This run uses the ASAP7 PDK with modified .lib files. The gates' delay, capacitance and power values were changed, so the results differ from those of the original ASAP7. The other PDK files (.lef, .gds, wire RC) are unchanged.

$ cat config.mk
export PLATFORM = asap7
export DESIGN_NAME = lsu_mem_responder
export DESIGN_NICKNAME = d
export VERILOG_FILES = /design/src/rtl/lsu_mem_responder.sv
export SDC_FILE = /design/constraint.sdc
export NUM_CORES = 1
export LEC_CHECK = 0
export BUFFER_PORTS_ARGS = -buffer_cell BUFx2_ASAP7_75t_R
export CORE_MARGIN = 0.5
export CORE_UTILIZATION = 51
export CORNER = TC
export CTS_BUF_LIST = BUFx4_ASAP7_75t_R BUFx8_ASAP7_75t_R
export CTS_CLUSTER_SIZE = 40
export DETAILED_ROUTE_END_ITERATION = 8
export PLACE_DENSITY = 0.76
export SLEW_MARGIN = 10
export SYNTH_ARGS = -nofsm -noshare
export SYNTH_HDL_FRONTEND = slang
export SYNTH_SLANG_ARGS = --single-unit
export TC_NLDM_LIB_FILES = /design/modified/asap7sc7p5t_AO_RVT_TT_nldm_211120.lib /design/modified/asap7sc7p5t_INVBUF_RVT_TT_nldm_220122.lib /design/modified/asap7sc7p5t_OA_RVT_TT_nldm_211120.lib /design/modified/asap7sc7p5t_SIMPLE_RVT_TT_nldm_211120.lib /design/modified/asap7sc7p5t_SEQ_RVT_TT_nldm_220123.lib
export TNS_END_PERCENT = 1
$ cat constraint.sdc
# times in ps, capacitances in fF
create_clock -name i_clk -period 671 [get_ports i_clk]
set_input_delay 0 -clock i_clk [delete_from_list [all_inputs] [get_ports i_clk]]
set_output_delay 0 -clock i_clk [all_outputs]
set_load 3 [all_outputs]
$ cat src/rtl/lsu_mem_responder.sv
// lsu_mem_responder: load/store unit driving a word memory port, splitting misaligned accesses into two words
module lsu_mem_responder #(
  parameter int ADDR_W = 32,
  parameter int DATA_W = 32
) (
  input  logic              i_clk,
  input  logic              i_reset,
  input  logic              i_req,
  input  logic              i_we,
  input  logic [2:0]        i_funct3,
  input  logic [ADDR_W-1:0] i_addr,
  input  logic [DATA_W-1:0] i_wdata,
  output logic              o_ready,
  output logic              o_done,
  output logic              o_err,
  output logic [DATA_W-1:0] o_rdata,
  output logic              o_mem_req,
  output logic              o_mem_we,
  output logic [ADDR_W-3:0] o_mem_addr,
  output logic [DATA_W-1:0] o_mem_wdata,
  output logic [3:0]        o_mem_bmask,
  input  logic              i_mem_gnt,
  input  logic              i_mem_rvalid,
  input  logic [DATA_W-1:0] i_mem_rdata
);
  typedef enum logic [2:0] {IDLE, ISSUE0, WAIT0, ISSUE1, WAIT1, RESP} state_t;
  state_t state, state_nx;
  logic              we;
  logic [2:0]        f3;
  logic [ADDR_W-1:0] addr;
  logic [31:0]       wdata;
  logic [63:0]       rbuf;
  logic [1:0]        off;
  logic [2:0]        bytes;
  logic              legal, split, second;
  logic [7:0]        mask;
  logic [63:0]       sdata;
  logic [31:0]       sh, ext;
  logic [ADDR_W-3:0] word_a, word_b;
  // stores accept only SB/SH/SW; loads additionally LBU/LHU
  function automatic logic legal_f(input logic w, input logic [2:0] f);
    return w ? (f == 3'b000 || f == 3'b001 || f == 3'b010) : (f[1:0] != 2'b11 && f != 3'b110);
  endfunction
  always_comb begin
    off    = addr[1:0];
    bytes  = f3[1] ? 3'd4 : f3[0] ? 3'd2 : 3'd1;
    legal  = legal_f(we, f3);
    split  = ({1'b0, off} + bytes) > 3'd4;
    mask   = (f3[1] ? 8'h0F : f3[0] ? 8'h03 : 8'h01) << off;
    sdata  = {32'b0, wdata} << {off, 3'b000};
    word_a = addr[ADDR_W-1:2];
    word_b = word_a + 1'b1;
    sh     = rbuf[{off, 3'b000} +: 32];
    ext    = f3[1] ? sh :
             f3[0] ? {{16{~f3[2] & sh[15]}}, sh[15:0]} :
                     {{24{~f3[2] & sh[7]}}, sh[7:0]};
  end
  always_comb begin
    state_nx = state;
    case (state)
      IDLE:    state_nx = i_req ? (legal_f(i_we, i_funct3) ? ISSUE0 : RESP) : IDLE;
      ISSUE0:  state_nx = !i_mem_gnt ? ISSUE0 : !we ? WAIT0 : split ? ISSUE1 : RESP;
      WAIT0:   state_nx = !i_mem_rvalid ? WAIT0 : split ? ISSUE1 : RESP;
      ISSUE1:  state_nx = !i_mem_gnt ? ISSUE1 : we ? RESP : WAIT1;
      WAIT1:   state_nx = i_mem_rvalid ? RESP : WAIT1;
      default: state_nx = IDLE;
    endcase
  end
  always_comb begin
    second      = state == ISSUE1;
    o_ready     = state == IDLE;
    o_done      = state == RESP;
    o_err       = o_done && !legal;
    o_rdata     = o_done && legal && !we ? ext : '0;
    o_mem_req   = state == ISSUE0 || second;
    o_mem_we    = o_mem_req && we;
    o_mem_addr  = !o_mem_req ? '0 : second ? word_b : word_a;
    o_mem_wdata = !o_mem_we ? '0 : second ? sdata[63:32] : sdata[31:0];
    o_mem_bmask = !o_mem_req ? '0 : second ? mask[7:4] : mask[3:0];
  end
  always_ff @(posedge i_clk or negedge i_reset) begin
    if (!i_reset) begin
      state <= IDLE;
      we    <= 1'b0;
      f3    <= '0;
      addr  <= '0;
      wdata <= '0;
      rbuf  <= '0;
    end else begin
      state <= state_nx;
      if (state == IDLE && i_req) begin
        we    <= i_we;
        f3    <= i_funct3;
        addr  <= i_addr;
        wdata <= i_wdata;
      end
      if (state == WAIT0 && i_mem_rvalid) rbuf[31:0] <= i_mem_rdata;
      if (state == WAIT1 && i_mem_rvalid) rbuf[63:32] <= i_mem_rdata;
    end
  end
endmodule

$ cat asap7_excerpts/config.mk
# From asap7/config.mk (excerpt)
# A value set with ?= is a default, which the design's own settings replace.
export DONT_USE_CELLS          = *x1p*_ASAP7* *xp*_ASAP7*
export DONT_USE_CELLS          += SDF* ICG*
export IO_PLACER_H             ?= M4
export IO_PLACER_V             ?= M5
export MIN_ROUTING_LAYER       ?= M2
export MIN_CLK_ROUTING_LAYER   ?= M4
export MAX_ROUTING_LAYER       ?= M7
$ cat asap7_excerpts/tech.lef
# From asap7/lef/asap7_tech_1x_201209.lef (excerpt)
LAYER M2
  TYPE ROUTING ;
  DIRECTION HORIZONTAL ;
  WIDTH 0.018 ;
  PITCH 0.045 0.036 ;
END M2
LAYER M3
  TYPE ROUTING ;
  DIRECTION VERTICAL ;
  PITCH 0.036 ;
  WIDTH 0.018 ;
END M3
LAYER M4
  TYPE ROUTING ;
  DIRECTION HORIZONTAL ;
  PITCH 0.048 ;
  WIDTH 0.024 ;
END M4
LAYER M5
  TYPE ROUTING ;
  DIRECTION VERTICAL ;
  PITCH 0.048 ;
  WIDTH 0.024 ;
END M5
LAYER M6
  TYPE ROUTING ;
  DIRECTION HORIZONTAL ;
  PITCH 0.064 ;
  WIDTH 0.032 ;
END M6
LAYER M7
  TYPE ROUTING ;
  DIRECTION VERTICAL ;
  PITCH 0.064 ;
  WIDTH 0.032 ;
  TYPE ROUTING ;
  DIRECTION VERTICAL ;
END M7
# From asap7/lef/asap7sc7p5t_28_R_1x_220121a.lef (excerpt)
SITE asap7sc7p5t
  CLASS CORE ;
  SIZE 0.054 BY 0.270 ;
END asap7sc7p5t
$ cat asap7_excerpts/setRC.tcl
# From asap7/setRC.tcl (excerpt)
# kohm/um and fF/um, for estimates until the routed wires are extracted.
set_layer_rc -layer M2 -resistance 4.62311E-02 -capacitance 1.84542E-01
set_layer_rc -layer M3 -resistance 3.63251E-02 -capacitance 1.53955E-01
set_layer_rc -layer M4 -resistance 2.03083E-02 -capacitance 1.89434E-01
set_layer_rc -layer M5 -resistance 1.93005E-02 -capacitance 1.71593E-01
set_layer_rc -layer M6 -resistance 1.18619E-02 -capacitance 1.76146E-01
set_layer_rc -layer M7 -resistance 1.25311E-02 -capacitance 1.47030E-01
set_wire_rc -signal -resistance 3.23151E-02 -capacitance 1.73323E-01
set_wire_rc -clock -resistance 5.13971E-02 -capacitance 1.44549E-01
$ cat asap7_excerpts/modified/cells.lib
/* modified .lib: these are not the original PDK's values */
/* Excerpt of the modified library that the flow read. Cells: for some kinds of gate, the type with
   the most total area after synthesis of run 1. Some cells of the worst setup path after layout of
   run 1 are included. Delay tables are given for some arcs of that path, cut to the rows and
   columns near its slews and loads. Where several tables fit an arc's edges, the slowest sets its
   delay; tables that set no delay on this path are left out. The other tables are samples, cut to
   their first index points. Units and nominal conditions, the same in each file, are given once.
   Other cells, attributes and tables are omitted. */
/* /design/modified/asap7sc7p5t_AO_RVT_TT_nldm_211120.lib (modified) */
library (asap7sc7p5t_AO_RVT_TT_nldm_211120) {
  delay_model : table_lookup;
  capacitive_load_unit (1,ff);
  leakage_power_unit : "1pW";
  time_unit : "1ps";
  voltage_unit : "1V";
  nom_voltage : 0.7;
  lu_table_template (delay_template_7x7_x1) {
    variable_1 : input_net_transition;
    variable_2 : total_output_net_capacitance;
  }
  power_lut_template (power_template_7x7_x1) {
    variable_1 : input_transition_time;
    variable_2 : total_output_net_capacitance;
  }
  cell (AO21x1_ASAP7_75t_R) {
    area : 0.08748;
    leakage_power () {
      value : 128.613;
    }
    pin (Y) {
      direction : output;
      function : "(A1 * A2) + (B)";
      internal_power () {
        related_pin : "B";
        when : "(!A1 * !A2)";
        rise_power (power_template_7x7_x1) {
          index_1 ("5, 10");
          index_2 ("0.72, 1.44");
          values ( \
            "0.125329, 0.130356", \
            "0.120171, 0.124914" \
          );
        }
      }
    }
    pin (A1) {
      direction : input;
      capacitance : 0.817357;
    }
    pin (A2) {
      direction : input;
      capacitance : 0.837929;
    }
    pin (B) {
      direction : input;
      capacitance : 0.838983;
    }
  }
  cell (AO21x2_ASAP7_75t_R) {
    area : 0.10206;
    pin (Y) {
      direction : output;
      function : "(A1 * A2) + (B)";
      timing () {
        related_pin : "B";
        timing_sense : positive_unate;
        timing_type : combinational;
        when : "(!A1 * A2)";
        cell_fall (delay_template_7x7_x1) {
          index_1 ("10, 20, 40, 80");
          index_2 ("5.76, 11.52, 23.04");
          values ( \
            "44.831, 57.4373, 81.238", \
            "48.064, 60.6694, 84.4771", \
            "54.1249, 66.7685, 90.5718", \
            "63.7185, 76.716, 100.665" \
          );
        }
      }
    }
    pin (A1) {
      direction : input;
      capacitance : 0.817818;
    }
    pin (A2) {
      direction : input;
      capacitance : 0.840546;
    }
    pin (B) {
      direction : input;
      capacitance : 0.841496;
    }
  }
}
/* /design/modified/asap7sc7p5t_INVBUF_RVT_TT_nldm_220122.lib (modified) */
library (asap7sc7p5t_INVBUF_RVT_TT_nldm_211120) {
  lu_table_template (delay_template_7x7_x1) {
    variable_1 : input_net_transition;
    variable_2 : total_output_net_capacitance;
  }
  cell (BUFx2_ASAP7_75t_R) {
    area : 0.0729;
    leakage_power () {
      value : 190.996;
    }
    pin (Y) {
      direction : output;
      function : "A";
      timing () {
        related_pin : "A";
        timing_sense : positive_unate;
        timing_type : combinational;
        cell_fall (delay_template_7x7_x1) {
          index_1 ("5, 10, 20");
          index_2 ("2.88, 5.76");
          values ( \
            "27.1123, 33.7434", \
            "29.2631, 35.895", \
            "33.7921, 40.3395" \
          );
        }
      }
    }
    pin (A) {
      direction : input;
      capacitance : 0.790733;
    }
  }
  cell (BUFx6f_ASAP7_75t_R) {
    area : 0.1458;
    pin (Y) {
      direction : output;
      function : "A";
      timing () {
        related_pin : "A";
        timing_sense : positive_unate;
        timing_type : combinational;
        cell_fall (delay_template_7x7_x1) {
          index_1 ("20, 40, 80");
          index_2 ("46.08, 92.16, 184.32");
          values ( \
            "58.9148, 90.7553, 154.404", \
            "66.8433, 98.8437, 162.503", \
            "78.0997, 109.984, 173.562" \
          );
        }
      }
    }
    pin (A) {
      direction : input;
      capacitance : 1.78025;
    }
  }
  cell (INVx1_ASAP7_75t_R) {
    area : 0.04374;
    leakage_power () {
      value : 86.4584;
    }
    pin (Y) {
      direction : output;
      function : "!A";
      timing () {
        related_pin : "A";
        timing_sense : negative_unate;
        timing_type : combinational;
        cell_rise (delay_template_7x7_x1) {
          index_1 ("5, 10, 20");
          index_2 ("0.72, 1.44, 2.88");
          values ( \
            "7.32158, 10.4317, 16.51", \
            "9.22132, 12.3129, 18.3517", \
            "12.2888, 16.1847, 22.4345" \
          );
        }
      }
    }
    pin (A) {
      direction : input;
      capacitance : 0.849301;
    }
  }
}
/* /design/modified/asap7sc7p5t_OA_RVT_TT_nldm_211120.lib (modified) */
library (asap7sc7p5t_OA_RVT_TT_nldm_211120) {
  lu_table_template (delay_template_7x7_x1) {
    variable_1 : input_net_transition;
    variable_2 : total_output_net_capacitance;
  }
  cell (OA211x2_ASAP7_75t_R) {
    area : 0.11664;
    pin (Y) {
      direction : output;
      function : "(A1 * B * C) + (A2 * B * C)";
      timing () {
        related_pin : "A2";
        timing_sense : positive_unate;
        timing_type : combinational;
        cell_fall (delay_template_7x7_x1) {
          index_1 ("10, 20, 40");
          index_2 ("2.88, 5.76, 11.52, 23.04");
          values ( \
            "31.6872, 37.144, 46.3927, 63.1786", \
            "34.183, 39.6468, 48.8993, 65.6965", \
            "39.8689, 45.335, 54.3364, 71.2865" \
          );
        }
      }
      timing () {
        related_pin : "C";
        timing_sense : positive_unate;
        timing_type : combinational;
        when : "(A1 * A2 * B)";
        cell_fall (delay_template_7x7_x1) {
          index_1 ("160, 320");
          index_2 ("1.44, 2.88");
          values ( \
            "74.3891, 78.342", \
            "101.841, 106.545" \
          );
        }
      }
    }
    pin (A1) {
      direction : input;
      capacitance : 0.712614;
    }
    pin (A2) {
      direction : input;
      capacitance : 0.754686;
    }
    pin (B) {
      direction : input;
      capacitance : 0.574966;
    }
    pin (C) {
      direction : input;
      capacitance : 0.590503;
    }
  }
  cell (OA21x2_ASAP7_75t_R) {
    area : 0.10206;
    leakage_power () {
      value : 350.309;
    }
    pin (Y) {
      direction : output;
      function : "(A1 * B) + (A2 * B)";
      timing () {
        related_pin : "A1";
        timing_sense : positive_unate;
        timing_type : combinational;
        cell_fall (delay_template_7x7_x1) {
          index_1 ("80, 160");
          index_2 ("1.44, 2.88");
          values ( \
            "33.6261, 36.8249", \
            "42.2544, 45.6703" \
          );
        }
      }
    }
    pin (A1) {
      direction : input;
      capacitance : 0.809839;
    }
    pin (A2) {
      direction : input;
      capacitance : 0.853941;
    }
    pin (B) {
      direction : input;
      capacitance : 0.836075;
    }
  }
}
/* /design/modified/asap7sc7p5t_SIMPLE_RVT_TT_nldm_211120.lib (modified) */
library (asap7sc7p5t_SIMPLE_RVT_TT_nldm_211120) {
  lu_table_template (delay_template_7x7_x1) {
    variable_1 : input_net_transition;
    variable_2 : total_output_net_capacitance;
  }
  power_lut_template (power_template_7x7_x1) {
    variable_1 : input_transition_time;
    variable_2 : total_output_net_capacitance;
  }
  cell (AND2x2_ASAP7_75t_R) {
    area : 0.08748;
    leakage_power () {
      value : 247.147;
    }
    pin (Y) {
      direction : output;
      function : "(A * B)";
      timing () {
        related_pin : "A";
        timing_sense : positive_unate;
        timing_type : combinational;
        cell_rise (delay_template_7x7_x1) {
          index_1 ("5, 10");
          index_2 ("1.44, 2.88, 5.76");
          values ( \
            "18.8367, 22.3102, 28.3451", \
            "20.0109, 23.4739, 29.532" \
          );
        }
      }
    }
    pin (A) {
      direction : input;
      capacitance : 0.662157;
    }
    pin (B) {
      direction : input;
      capacitance : 0.721061;
    }
  }
  cell (NAND2x1_ASAP7_75t_R) {
    area : 0.08748;
    leakage_power () {
      value : 192.507;
    }
    pin (Y) {
      direction : output;
      function : "(!A) + (!B)";
      timing () {
        related_pin : "A";
        timing_sense : negative_unate;
        timing_type : combinational;
        cell_rise (delay_template_7x7_x1) {
          index_1 ("5, 10");
          index_2 ("0.72, 1.44, 2.88");
          values ( \
            "11.1035, 14.2752, 20.4614", \
            "12.939, 16.2148, 22.3803" \
          );
        }
      }
    }
    pin (A) {
      direction : input;
      capacitance : 1.27734;
    }
    pin (B) {
      direction : input;
      capacitance : 1.27753;
    }
  }
  cell (NOR2x1_ASAP7_75t_R) {
    area : 0.08748;
    leakage_power () {
      value : 90.2691;
    }
    pin (Y) {
      direction : output;
      function : "(!A * !B)";
      timing () {
        related_pin : "A";
        timing_sense : negative_unate;
        timing_type : combinational;
        cell_rise (delay_template_7x7_x1) {
          index_1 ("5, 10");
          index_2 ("0.72, 1.44");
          values ( \
            "7.50189, 9.76969", \
            "8.71725, 11.003" \
          );
        }
      }
      internal_power () {
        related_pin : "B";
        rise_power (power_template_7x7_x1) {
          index_1 ("5, 10, 20");
          index_2 ("0.72, 1.44, 2.88");
          values ( \
            "0.237204, 0.241853, 0.245194", \
            "0.229684, 0.236837, 0.238821", \
            "0.22452, 0.228332, 0.232567" \
          );
        }
      }
    }
    pin (A) {
      direction : input;
      capacitance : 1.1015;
    }
    pin (B) {
      direction : input;
      capacitance : 1.1189;
    }
  }
  cell (OR3x1_ASAP7_75t_R) {
    area : 0.08748;
    leakage_power () {
      value : 98.7865;
    }
    pin (Y) {
      direction : output;
      function : "(A) + (B) + (C)";
      timing () {
        related_pin : "A";
        timing_sense : positive_unate;
        timing_type : combinational;
        cell_rise (delay_template_7x7_x1) {
          index_1 ("5, 10");
          index_2 ("0.72, 1.44, 2.88");
          values ( \
            "12.2403, 15.0558, 20.4062", \
            "13.782, 16.5921, 21.951" \
          );
        }
      }
    }
    pin (A) {
      direction : input;
      capacitance : 0.697981;
    }
    pin (B) {
      direction : input;
      capacitance : 0.652613;
    }
    pin (C) {
      direction : input;
      capacitance : 0.652951;
    }
  }
  cell (TIEHIx1_ASAP7_75t_R) {
    area : 0.04374;
    leakage_power () {
      value : 1.47308;
    }
    pin (H) {
      direction : output;
      function : "1";
    }
  }
  cell (XOR2x2_ASAP7_75t_R) {
    area : 0.16038;
    leakage_power () {
      value : 512.091;
    }
    pin (Y) {
      direction : output;
      function : "(A * !B) + (!A * B)";
      timing () {
        related_pin : "A";
        timing_sense : positive_unate;
        timing_type : combinational;
        when : "!B";
        cell_rise (delay_template_7x7_x1) {
          index_1 ("5, 10, 20");
          index_2 ("1.44, 2.88");
          values ( \
            "15.4542, 18.0752", \
            "16.2635, 18.8827", \
            "17.7641, 20.3711" \
          );
        }
      }
    }
    pin (A) {
      direction : input;
      capacitance : 1.26155;
    }
    pin (B) {
      direction : input;
      capacitance : 1.33168;
    }
  }
}
/* /design/modified/asap7sc7p5t_SEQ_RVT_TT_nldm_220123.lib (modified) */
library (asap7sc7p5t_SEQ_RVT_TT_nldm_220123) {
  lu_table_template (delay_template_7x7) {
    variable_1 : input_net_transition;
    variable_2 : total_output_net_capacitance;
  }
  power_lut_template (passive_power_template_7x1) {
    variable_1 : input_transition_time;
  }
  cell (DFFASRHQNx1_ASAP7_75t_R) {
    area : 0.37908;
    leakage_power () {
      value : 372.236;
    }
    pin (QN) {
      direction : output;
      function : "IQN";
      timing () {
        related_pin : "CLK";
        timing_sense : non_unate;
        timing_type : rising_edge;
        cell_fall (delay_template_7x7) {
          index_1 ("20, 40");
          index_2 ("2.88, 5.76, 11.52");
          values ( \
            "50.6143, 60.0164, 75.1513", \
            "54.5817, 63.9866, 79.1322" \
          );
        }
      }
    }
    pin (CLK) {
      direction : input;
      capacitance : 0.601769;
      internal_power () {
        when : "(!D * !RESETN * !SETN * !QN)";
        rise_power (passive_power_template_7x1) {
          index_1 ("5, 10, 20");
          values ( \
            "0.435233, 0.430496, 0.422542" \
          );
        }
      }
    }
    pin (D) {
      direction : input;
      capacitance : 0.730183;
    }
    pin (RESETN) {
      direction : input;
      capacitance : 0.961727;
    }
    pin (SETN) {
      direction : input;
      capacitance : 1.40329;
    }
    ff (IQN,IQNN) {
      clear : "!SETN";
      clocked_on : "CLK";
      next_state : "!D";
      preset : "!RESETN";
    }
  }
}
# results with the modified .lib
# Use of the excerpt's cells after synthesis of run 1
# synth_cell_usage
cell,count,total_area_um2
DFFASRHQNx1,127,48.143
AO21x1,149,13.035
NOR2x1,139,12.160
OA21x2,98,10.002
OA211x2,75,8.748
NAND2x1,75,6.561
AND2x2,52,4.549
BUFx2,60,4.374
INVx1,56,2.449
OR3x1,25,2.187
XOR2x2,8,1.283
BUFx6f,3,0.437
AO21x2,1,0.102
TIEHIx1,1,0.044
other types (16),151,15.703
total,1020,129.777

# Slew, load and delay along the final worst setup path of run 1
# Loads are pin plus wire capacitance. Wire resistance can move a delay away from a plain table lookup.
# layout_launch
path_kind,reg2out
launch_clock_arrival_ps,118.1
# layout_arcs
cell,arc,edges,input_wire_delay_ps,input_transition_ps,output_load_fF,cell_delay_ps
DFFASRHQNx1,CLK -> QN,rise -> fall,0.0,24.9,3.54,53.7
BUFx6f,A -> Y,fall -> fall,0.2,30.5,96.10,82.8
OA211x2,C -> Y,fall -> fall,16.4,172.7,1.80,77.5
OA211x2,A2 -> Y,fall -> fall,0.1,18.6,9.54,44.6
AO21x2,B -> Y,fall -> fall,0.7,39.0,16.24,74.6
OA21x2,A1 -> Y,fall -> fall,3.1,81.1,1.07,32.9
BUFx2,A -> Y,fall -> fall,0.1,10.0,3.10,29.7
# layout_path_end
arrival_ps,534.6
required_ps,671.0
path_slack_ps,136.4

# results with the modified .lib
==> impl_metrics.yaml, run 1 <==
final_layout:
  finalInstanceArea_sq_um: 184
  nets: 1838
  fillCellCount: 1199
  multi_input_area_sq_um: 72.1
  finalCoreUtilization_pct: 74.2
  drive_gt1_share_pct: 54.1
  antenna_cells_inserted: 0
  areaGrowthSynthToFinish_pct: 42.2
  seqCellArea_sq_um: 48.1
cts:
  clkTransAtPathRegs_ps: 26
  clock_network_latency_to_the_later_pin_of_the_worst_skew_pair_ps: 119
  cts.repair_timing.setup_buffer_count: 0
  cts_hold_repair.buffers: 286
  clk_path_buf_depth: 2
  cts_num_sinks: 127
  cts-buffers-inserted: 17
  root_buffer_cell: "BUFx4"
  tritoncts: "done"
  h_tree_depth: 4
  ctsResizeCount: 0
route:
  vias: 12800
  m3_wirelength_from_detailed_routing_microns: 1830
  wl_per_cell_microns: 1.96
  drt_first_pass_iters: 5
  m4_wirelength_microns: 516
  avgViaCountPerCell: 6.87
  routed_wirelength_microns: 3660
  antenna_violating_nets_post_route: 0
  wl_m2_microns: 1220
  route.detailed.drc: 0
  drtIter0Drc: 333
yosys:
  synth_area_leaders: "DFFASRHQNx1 37%, AO21x1 10%, NOR2x1 9.4%"
  synth_compound_gate_area_share_pct: 29.2
  synthesis.instances: 1020
  ys_ff_latch: 127
  ys_types: 30
  synthXorXnorAreaFrac_pct: 1.11
  adder_and_majority_cell_fraction_of_the_synthesized_area_pct: 0
  yosys.area.top_type: "DFFASRHQNx1"
  synth_sequential_area_ratio_pct: 37.1
  yosys.cell_count.top_type: "AO21x1"
  main_combinational_cell_family_by_area_after_synthesis: "compound AO/OA/AOI/OAI gates"
  synth_flop_cell: "DFFASRHQNx1"
  synth.cell_area_sq_um: 130
  synth_common_cells: "149 x AO21x1, 139 x NOR2x1, 127 x DFFASRHQNx1"
  yosysWarnings: 1
  syn-mean-instance-area_sq_um: 0.127
  synthDominantCellAreaShare_pct: 37.1
  postSynth.asyncResetShare_pct: 100
  synth-simple-area-share_pct: 25.2
critical_path:
  critical-path-top-delay-family: "compound AO/OA/AOI/OAI gates"
  reg2reg_setup_slack_ps: 220
  timing.reg2reg.worst_path_depth: 6
  cell_with_the_biggest_individual_delay_on_the_critical_path: "BUFx6f"
  crit_chain: "BUFx6f, OA211x2, OA211x2, AO21x2, OA21x2, BUFx2"
  path_common_cell: "OA211x2"
  timing.setup.critical_path_class: "flop to primary output"
  critical_path_depth: 6
  crit_buf_inv: 2
  peak_fanout_along_the_critical_path: 100
  largest_stage_delay_worst_path_ps: 83
  start_kind: "flop"
  cp.required_ps: 671
  rr_startpoint: "state[1]$_DFF_PN0_"
  worst_path_arrival_ps: 535
  critical_path.endpoint_type: "primary output"
  worstReg2RegEnd: "addr[6]$_DFFE_PN0P_"
sta:
  finalHoldViolCount: 0
  min_period_over_period_pct: 79.7
  fin_setup_tns_ps: 0
  fin_hold_ws_ps: 3.68
  setup_violations: 0
  worst_slew_margin_relative_to_its_limit_pct: 13.0
  worst-slew-pin-transition_ps: 278
  max_clock_freq_ghz: 1.87
  setup_repair_after_global_routing_missed_its_margin: "false"
  drv_slew: 0
  post_route_minimum_period_ps: 535
  clock_skew_ps: 8.30
worst_hold_path:
  cell_depth_of_the_worst_hold_path: 6
  hold_path_startpoint: "i_mem_rvalid"
  worstHoldEndpoint: "state[1]$_DFF_PN0_"
  hold_class: "input pin to flop"
flow_run:
  cap_viol_max_count: 0
floorplanning:
  initial_standard_cell_utilization_of_the_core_pct: 52.2
  core-area_sq_um: 249
  ios: 208
  die_height_microns: 17.0
  die-width_microns: 17.0
  core.rowCount: 58
  die_area_sq_um: 287
place:
  place_hpwl_microns: 2180
  dpl-instance-area_sq_um: 148
  portBuffers: 207
  finalWeightedCongestion: 0.570
global_routing:
  grt_max_degree: 101
  gr-total-overflow: 0
  grt_pass1_vias: 10600
  grtUsageTotal_pct: 13.9
  first_pass_grt_wire_length_microns: 5160
power_and_ir_drop:
  power.leakage_nw: 207
  powerDensity_mw_per_mm2: 12800
  p_total_mw: 2.36
  peakVddDrop_uv: 5530
outcome:
  status: "completed"
layout by cell type (no fill, tap or decap), drive strengths merged:
cell type    n
BUF        671
AO21       150
NOR2       139
DFFASRHQN  127
TIEHI      127
OA21        98
NAND2       75
OA211       75
INV         74
AND2        52
AND3        43
OR3         25
OAI21       15
AOI21       13
OR4         13
OAI22        9
OA22         9
OR2          9
OR5          8
XOR2         8
AND4         3
NOR3         1
XNOR2        1
AO222        1
worst register-to-register path, stage delays in order (launching register included):
cell and delay (ps):
DFFASRHQNx1 79, AND3x2 41, AND2x2 116, BUFx6f 109, NOR2x1 38, AO21x1 33, BUFx2 28
worst max-delay path by stage:
stage	slack (ps)	startpoint	to
after floorplan	376	addr[0]$_DFFE_PN0P_	o_rdata[21]
after global placement	268	addr[0]$_DFFE_PN0P_	o_rdata[21]
after detailed placement	263	addr[0]$_DFFE_PN0P_	o_rdata[28]
after CTS	139	addr[0]$_DFFE_PN0P_	o_rdata[28]
after global routing	115	addr[0]$_DFFE_PN0P_	o_rdata[31]
final	136	addr[0]$_DFFE_PN0P_	o_rdata[28]
registers in the layout, indices dropped and copies added (netlist names):
| signal | count |
|---|---|
| rbuf | 56 |
| addr | 32 |
| wdata | 32 |
| f3 | 3 |
| state | 3 |
| we | 1 |
cell families (layout without fill, tap and decap cells):
family,after synthesis,in the layout
and+or+nand+nor,368,368
AOI/OAI and AO/OA,370,370
DFF,127,127
xor gates and xnor gates,9,9
buffers and inverters,145,745
other,1,127
report_power, final:
group / internal, mW / leakage [nW] / total, mW / switching, mW
clock: 0.0968 / 8.32 / 0.227 / 0.130
combinational: 0.649 / 170 / 1.31 / 0.662
sequential: 0.626 / 28.3 / 0.827 / 0.202
total: 1.37 / 207 / 2.36 / 0.993
stage by stage:
stage	std cells	setup slack, ps
floorplan	1146	376
global placement	1396	268
detailed placement	1396	263
CTS	1714	139
global route	1862	115
finish	1862	136
per-layer routing:
layer / global-route usage (%) / vias up / share of wire, %
M3: 27.1 / 1152 / 50
M6: 0 / 0 / 0
M1: - / 4815 / -
M5: 2.84 / 0 / 2.5
M7: 0 / - / 0
M4: 4.53 / 134 / 14
M2: 33.9 / 6689 / 33
final cells by class:
type	count	share of cell area, %
multi-input combinational	747	39.1
timing repair buffer	653	26.2
sequential	127	26.1
tie	127	3.01
tap	116	1.83
clock buffer	18	1.63
inverter	60	1.45
clock inverter	14	0.703
Power figures use the tool's default switching activity.
==> run 2, diff against run 1 <==
clock period = 495 ps   (was 671 ps; I/O delays follow)
# results with the modified .lib
==> impl_metrics.yaml, run 2 (same netlist as run 1, synthesis figures left out) <==
sta:
  worst_slew_margin_relative_to_its_limit_pct: 27.6
  setup_repair_after_global_routing_missed_its_margin: "true"
  fin_setup_tns_ps: 0
  drv_slew: 0
  finalHoldViolCount: 0
  max_clock_freq_ghz: 2.06
  clock_skew_ps: 8.14
  worst-slew-pin-transition_ps: 232
  setup_violations: 0
  timing.final.ws_setup_ps: 10.2
  min_period_over_period_pct: 97.9
  post_route_minimum_period_ps: 485
place:
  post-place-ws_ps: 101
  portBuffers: 207
  place_hpwl_microns: 2220
  finalWeightedCongestion: 0.569
critical_path:
  peak_fanout_along_the_critical_path: 30
  worst_path_arrival_ps: 485
  critical-path-top-delay-family: "buffers and inverters"
  start_kind: "flop"
  largest_stage_delay_worst_path_ps: 101
  timing.setup.critical_path_class: "flop to primary output"
  crit_buf_inv: 3
  critical_path.endpoint_type: "primary output"
  crit_chain: "BUFx6f, BUFx3, OR3x1, NOR2x1, OA21x2, BUFx2"
  cell_with_the_biggest_individual_delay_on_the_critical_path: "DFFASRHQNx1"
  cp.required_ps: 495
final_layout:
  largest-register: "rbuf"
  fillCellCount: 1216
  multi_input_area_sq_um: 72.3
  drive_gt1_share_pct: 55.0
  nets: 1858
  reg_top3: "rbuf (56), addr (32), wdata (32)"
  seqCellArea_sq_um: 48.1
  final_cell_mix: "653 x BUFx2, 149 x AO21x1, 139 x NOR2x1, 127 x DFFASRHQNx1, 127 x TIEHIx1"
  areaGrowthSynthToFinish_pct: 44.3
  largest_register_ff_count: 56
  antenna_cells_inserted: 0
  layout.cells.most_common: "BUFx2"
cts:
  root_buffer_cell: "BUFx4"
  cts_num_sinks: 127
  cts.repair_timing.setup_buffer_count: 0
  clock_network_latency_to_the_later_pin_of_the_worst_skew_pair_ps: 119
  clk_path_buf_depth: 2
  tritoncts: "done"
  h_tree_depth: 4
  cts-buffers-inserted: 17
  clkTransAtPathRegs_ps: 29
power_and_ir_drop:
  powerDensity_mw_per_mm2: 17400
  power.leakage_nw: 212
  peakVddDrop_uv: 7010
  p_total_mw: 3.25
floorplanning:
  core.rowCount: 58
  initial_standard_cell_utilization_of_the_core_pct: 52.2
  ios: 208
  die-width_microns: 17.0
  die_area_sq_um: 287
  core-area_sq_um: 249
  die_height_microns: 17.0
route:
  wl_m2_microns: 1260
  wl_per_cell_microns: 1.98
  route.detailed.drc: 0
  m3_wirelength_from_detailed_routing_microns: 1890
  drt_first_pass_iters: 4
  vias: 12900
  avgViaCountPerCell: 6.87
  m4_wirelength_microns: 468
  routed_wirelength_microns: 3730
  antenna_violating_nets_post_route: 0
  drtIter0Drc: 357
worst_hold_path:
  hold_class: "input pin to flop"
global_routing:
  grtUsageTotal_pct: 14.3
  gr-total-overflow: 0
  grt_pass1_vias: 10700
  grt_max_degree: 66
  first_pass_grt_wire_length_microns: 5280
flow_run:
  cap_viol_max_count: 0
outcome:
  status: "completed"
==> run 2: tightest hold or removal path, delay by kind of cell <==
kind	cells	cell delay, ps
buffers and inverters	5	112
AOI/OAI and AO/OA	1	26
==> run 2: cell type report <==
| class | instances | area share (%) |
|---|---|---|
| clock buffer | 17 | 1.55 |
| clock inverter | 15 | 1.02 |
| inverter | 60 | 1.48 |
| multi-input combinational | 747 | 38.6 |
| sequential | 127 | 25.7 |
| tap | 116 | 1.81 |
| tie | 127 | 2.97 |
| timing repair buffer | 673 | 26.8 |
==> run 2: worst paths after layout <==
check / depth (start not counted) / from / endpoint / slack (ps)
setup / recovery: 6 / addr[1]$_DFFE_PN0P_ / o_mem_wdata[21] / 10
hold / removal: 6 / i_addr[3] / addr[3]$_DFFE_PN0P_ / 3
setup reg to reg: 6 / state[1]$_DFF_PN0_ / rbuf[28]$_DFFE_PN0P_ / 96
hold reg to reg: 2 / rbuf[1]$_DFFE_PN0P_ / rbuf[1]$_DFFE_PN0P_ / 62
max in group asynchronous: 7 / i_reset / addr[28]$_DFFE_PN0P_ / 399
min in group asynchronous: 6 / i_reset / we$_DFFE_PN0P_ / 12
==> run 2: per-layer routing <==
metal	GRT usage [%]	up-vias	share of wire, %
M1	-	4855	-
M2	35.2	6799	34
M3	28.1	1115	51
M4	4.05	162	13
M5	2.94	0	2.8
M6	0	0	0
M7	0	-	0
==> run 2: what timing repair did <==
item | 4_1_cts | 5_1_grt
endpoints found under the hold margin | 166 | 119
endpoints found under the setup margin | 47 | 58
hold buffers | 288 | 160
pin swaps | 0 | 1
==> run 2: through the flow <==
step / hold slack, ps / cells / area, sq um / util (%)
floorplan: -14.8 / 1146 / 135 / -
global placement: 37.2 / 1402 / 149 / 60.1
detailed placement: 38.3 / 1402 / 149 / 60.1
CTS: -83.7 / 1722 / 175 / 70.6
global route: 0.980 / 1882 / 187 / 75.3
finish: 3.06 / 1882 / 187 / 75.3
==> run 2: power by group <==
part	internal, mW	switching, mW	total [mW]
clock	0.130	0.186	0.316
combinational	0.894	0.912	1.81
sequential	0.848	0.282	1.13
==> run 3, diff against run 2 <==
REMOVE_ABC_BUFFERS = 1   (was not set)
# results with the modified .lib
==> impl_metrics.yaml, run 3 (same netlist as run 1, synthesis figures left out) <==
outcome:
  status: "completed"
place:
  finalWeightedCongestion: 0.552
  post-place-ws_ps: 103
  place_hpwl_microns: 2040
  placed_cells: 1404
  portBuffers: 207
sta:
  timing.final.ws_setup_ps: 8.31
  setup_repair_after_global_routing_missed_its_margin: "true"
  worst_slew_margin_relative_to_its_limit_pct: 34.8
  setup_violations: 0
  post_route_minimum_period_ps: 487
  max_clock_freq_ghz: 2.05
  drv_slew: 0
  min_period_over_period_pct: 98.3
  worst-slew-pin-transition_ps: 209
  clock_skew_ps: 9.77
  finalHoldViolCount: 0
critical_path:
  cell_with_the_biggest_individual_delay_on_the_critical_path: "OR5x2"
  worst_path_arrival_ps: 487
  timing.critical_path.from: "state[2]$_DFF_PN0_"
  peak_fanout_along_the_critical_path: 15
  worst_setup_ep: "o_mem_addr[26]"
  cp.required_ps: 495
  reg2reg_setup_slack_ps: 98
  largest_stage_delay_worst_path_ps: 82
  timing.setup.critical_path_class: "flop to primary output"
  rr_startpoint: "state[1]$_DFF_PN0_"
  path_common_cell: "OR5x2"
  crit_chain: "INVx1, OR5x2, OR5x2, OR3x1, AND3x1, BUFx2"
  timing.reg2reg.worst_path_depth: 6
  worstReg2RegEnd: "wdata[15]$_DFFE_PN0P_"
  start_kind: "flop"
  critical_path.endpoint_type: "primary output"
route:
  antenna_violating_nets_post_route: 0
  routed_wirelength_microns: 3560
  wl_per_cell_microns: 1.89
  vias: 12800
  route.detailed.drc: 0
  drt_first_pass_iters: 4
  drtIter0Drc: 355
  avgViaCountPerCell: 6.81
cts:
  clock_network_latency_to_the_later_pin_of_the_worst_skew_pair_ps: 119
  root_buffer_cell: "BUFx4"
  h_tree_depth: 4
  cts_num_sinks: 127
  clkTransAtPathRegs_ps: 29
  clk_path_buf_depth: 2
  tritoncts: "done"
  cts-buffers-inserted: 17
power_and_ir_drop:
  net-switching-power_mw: 1.34
  clock_power_share_pct: 9.4
  powerDensity_mw_per_mm2: 17200
  power.share.sequential_pct: 34.4
  internal-power_mw: 1.88
  power.leakage_nw: 211
  comb_power_share_pct: 56.2
  swShare_pct: 41.6
  peakVddDrop_uv: 6890
final_layout:
  final_cell_mix: "644 x BUFx2, 149 x AO21x1, 139 x NOR2x1, 127 x DFFASRHQNx1, 127 x TIEHIx1"
  reg_top3: "rbuf (56), addr (32), wdata (32)"
  antenna_cells_inserted: 0
  layout.cells.non_filler: 1878
  fillCellCount: 1228
  nets: 1855
  drive_gt1_share_pct: 54.8
  layout.cells.most_common: "BUFx2"
  largest-register: "rbuf"
  areaGrowthSynthToFinish_pct: 43.7
  largest_register_ff_count: 56
global_routing:
  grtUsageTotal_pct: 13.6
  grt_pass1_vias: 10900
  grt_max_degree: 74
  gr-total-overflow: 0
  first_pass_grt_wire_length_microns: 5060
floorplanning:
  die-width_microns: 17.0
  die_height_microns: 17.0
  initial_standard_cell_utilization_of_the_core_pct: 52.2
  core-area_sq_um: 249
  ios: 208
  core.rowCount: 58
  die_area_sq_um: 287
worst_hold_path:
  hold_class: "input pin to flop"
flow_run:
  cap_viol_max_count: 0
[run 3: cell types whose count changed in the layout (fill, tap and decap cells not counted), sizes merged]
cell     change
INV          -1
BUF          -2
CKINVDC      -2
AO21         +1
[run 3: timing repair]
item,CTS,global route
setup buffers,0,4
endpoints found under the hold margin,197,167
endpoints found under the setup margin,36,43
hold buffers,288,150
gates cloned,0,1
gates resized for setup,12,3
[run 3: metal layers]
metal / wire length (microns) / GRT usage (%)
M2: 1160 / 31.2
M3: 1860 / 28.5
M4: 438 / 3.55
M5: 96 / 2.94
M6: 0 / 0
M7: 0 / 0
[run 3: final cells by class]
| cell class | count | area [sq um] | area share [%] |
|---|---|---|---|
| repair buffers | 669 | 50.1 | 26.9 |
| tie cells | 127 | 5.55 | 2.98 |
| well taps | 116 | 3.38 | 1.81 |
| clock inverters | 12 | 1.05 | 0.563 |
| clock buffers | 19 | 3.18 | 1.70 |
| multi-input cells | 748 | 72.4 | 38.8 |
| inverters | 60 | 2.71 | 1.45 |
| flip-flops and latches | 127 | 48.1 | 25.8 |
[run 3: through the flow]
stage / util (%) / setup TNS (ps) / total power, mW / cell area (sq um) / hold WS [ps]
floorplan: - / -15096 / 2.46 / 129 / -14.8
global placement: 60.1 / 0 / 2.65 / 149 / 38.4
global route: 75.0 / -63.1 / 3.30 / 186 / 1.65
finish: 75.0 / 0 / 3.22 / 186 / 3.39
CTS: 70.4 / -22.1 / 3.12 / 175 / -83.0
detailed placement: 60.1 / 0 / 2.66 / 149 / 38.6
[run 3: critical path: cells and delay by family (launching register included)]
kind,cells,cell delay (ps)
AND/OR/NAND/NOR,4,213
buffers and inverters,2,74
flip-flops,1,73
[run 3: worst min-delay path by stage]
stage	slack [ps]	cells after the start	start	endpoint
3_5_place_dp	39	2	i_addr[17]	addr[17]$_DFFE_PN0P_
6_report	3	6	i_addr[16]	addr[16]$_DFFE_PN0P_
5_1_grt	2	6	i_addr[16]	addr[16]$_DFFE_PN0P_
3_3_place_gp	38	2	i_addr[17]	addr[17]$_DFFE_PN0P_
4_1_cts	-83	2	i_mem_rdata[13]	rbuf[13]$_DFFE_PN0P_
2_1_floorplan	-15	0	i_reset	addr[0]$_DFFE_PN0P_
[run 3: power by group through the flow]
| stage | Combinational (mW) | Sequential, mW | Clock [mW] |
|---|---|---|---|
| detailed placement | 1.54 | 1.12 | 0 |
| finish | 1.81 | 1.11 | 0.301 |
| global route | 1.87 | 1.12 | 0.312 |
| floorplan | 1.29 | 1.17 | 0 |
| CTS | 1.72 | 1.10 | 0.302 |
| global placement | 1.53 | 1.12 | 0 |
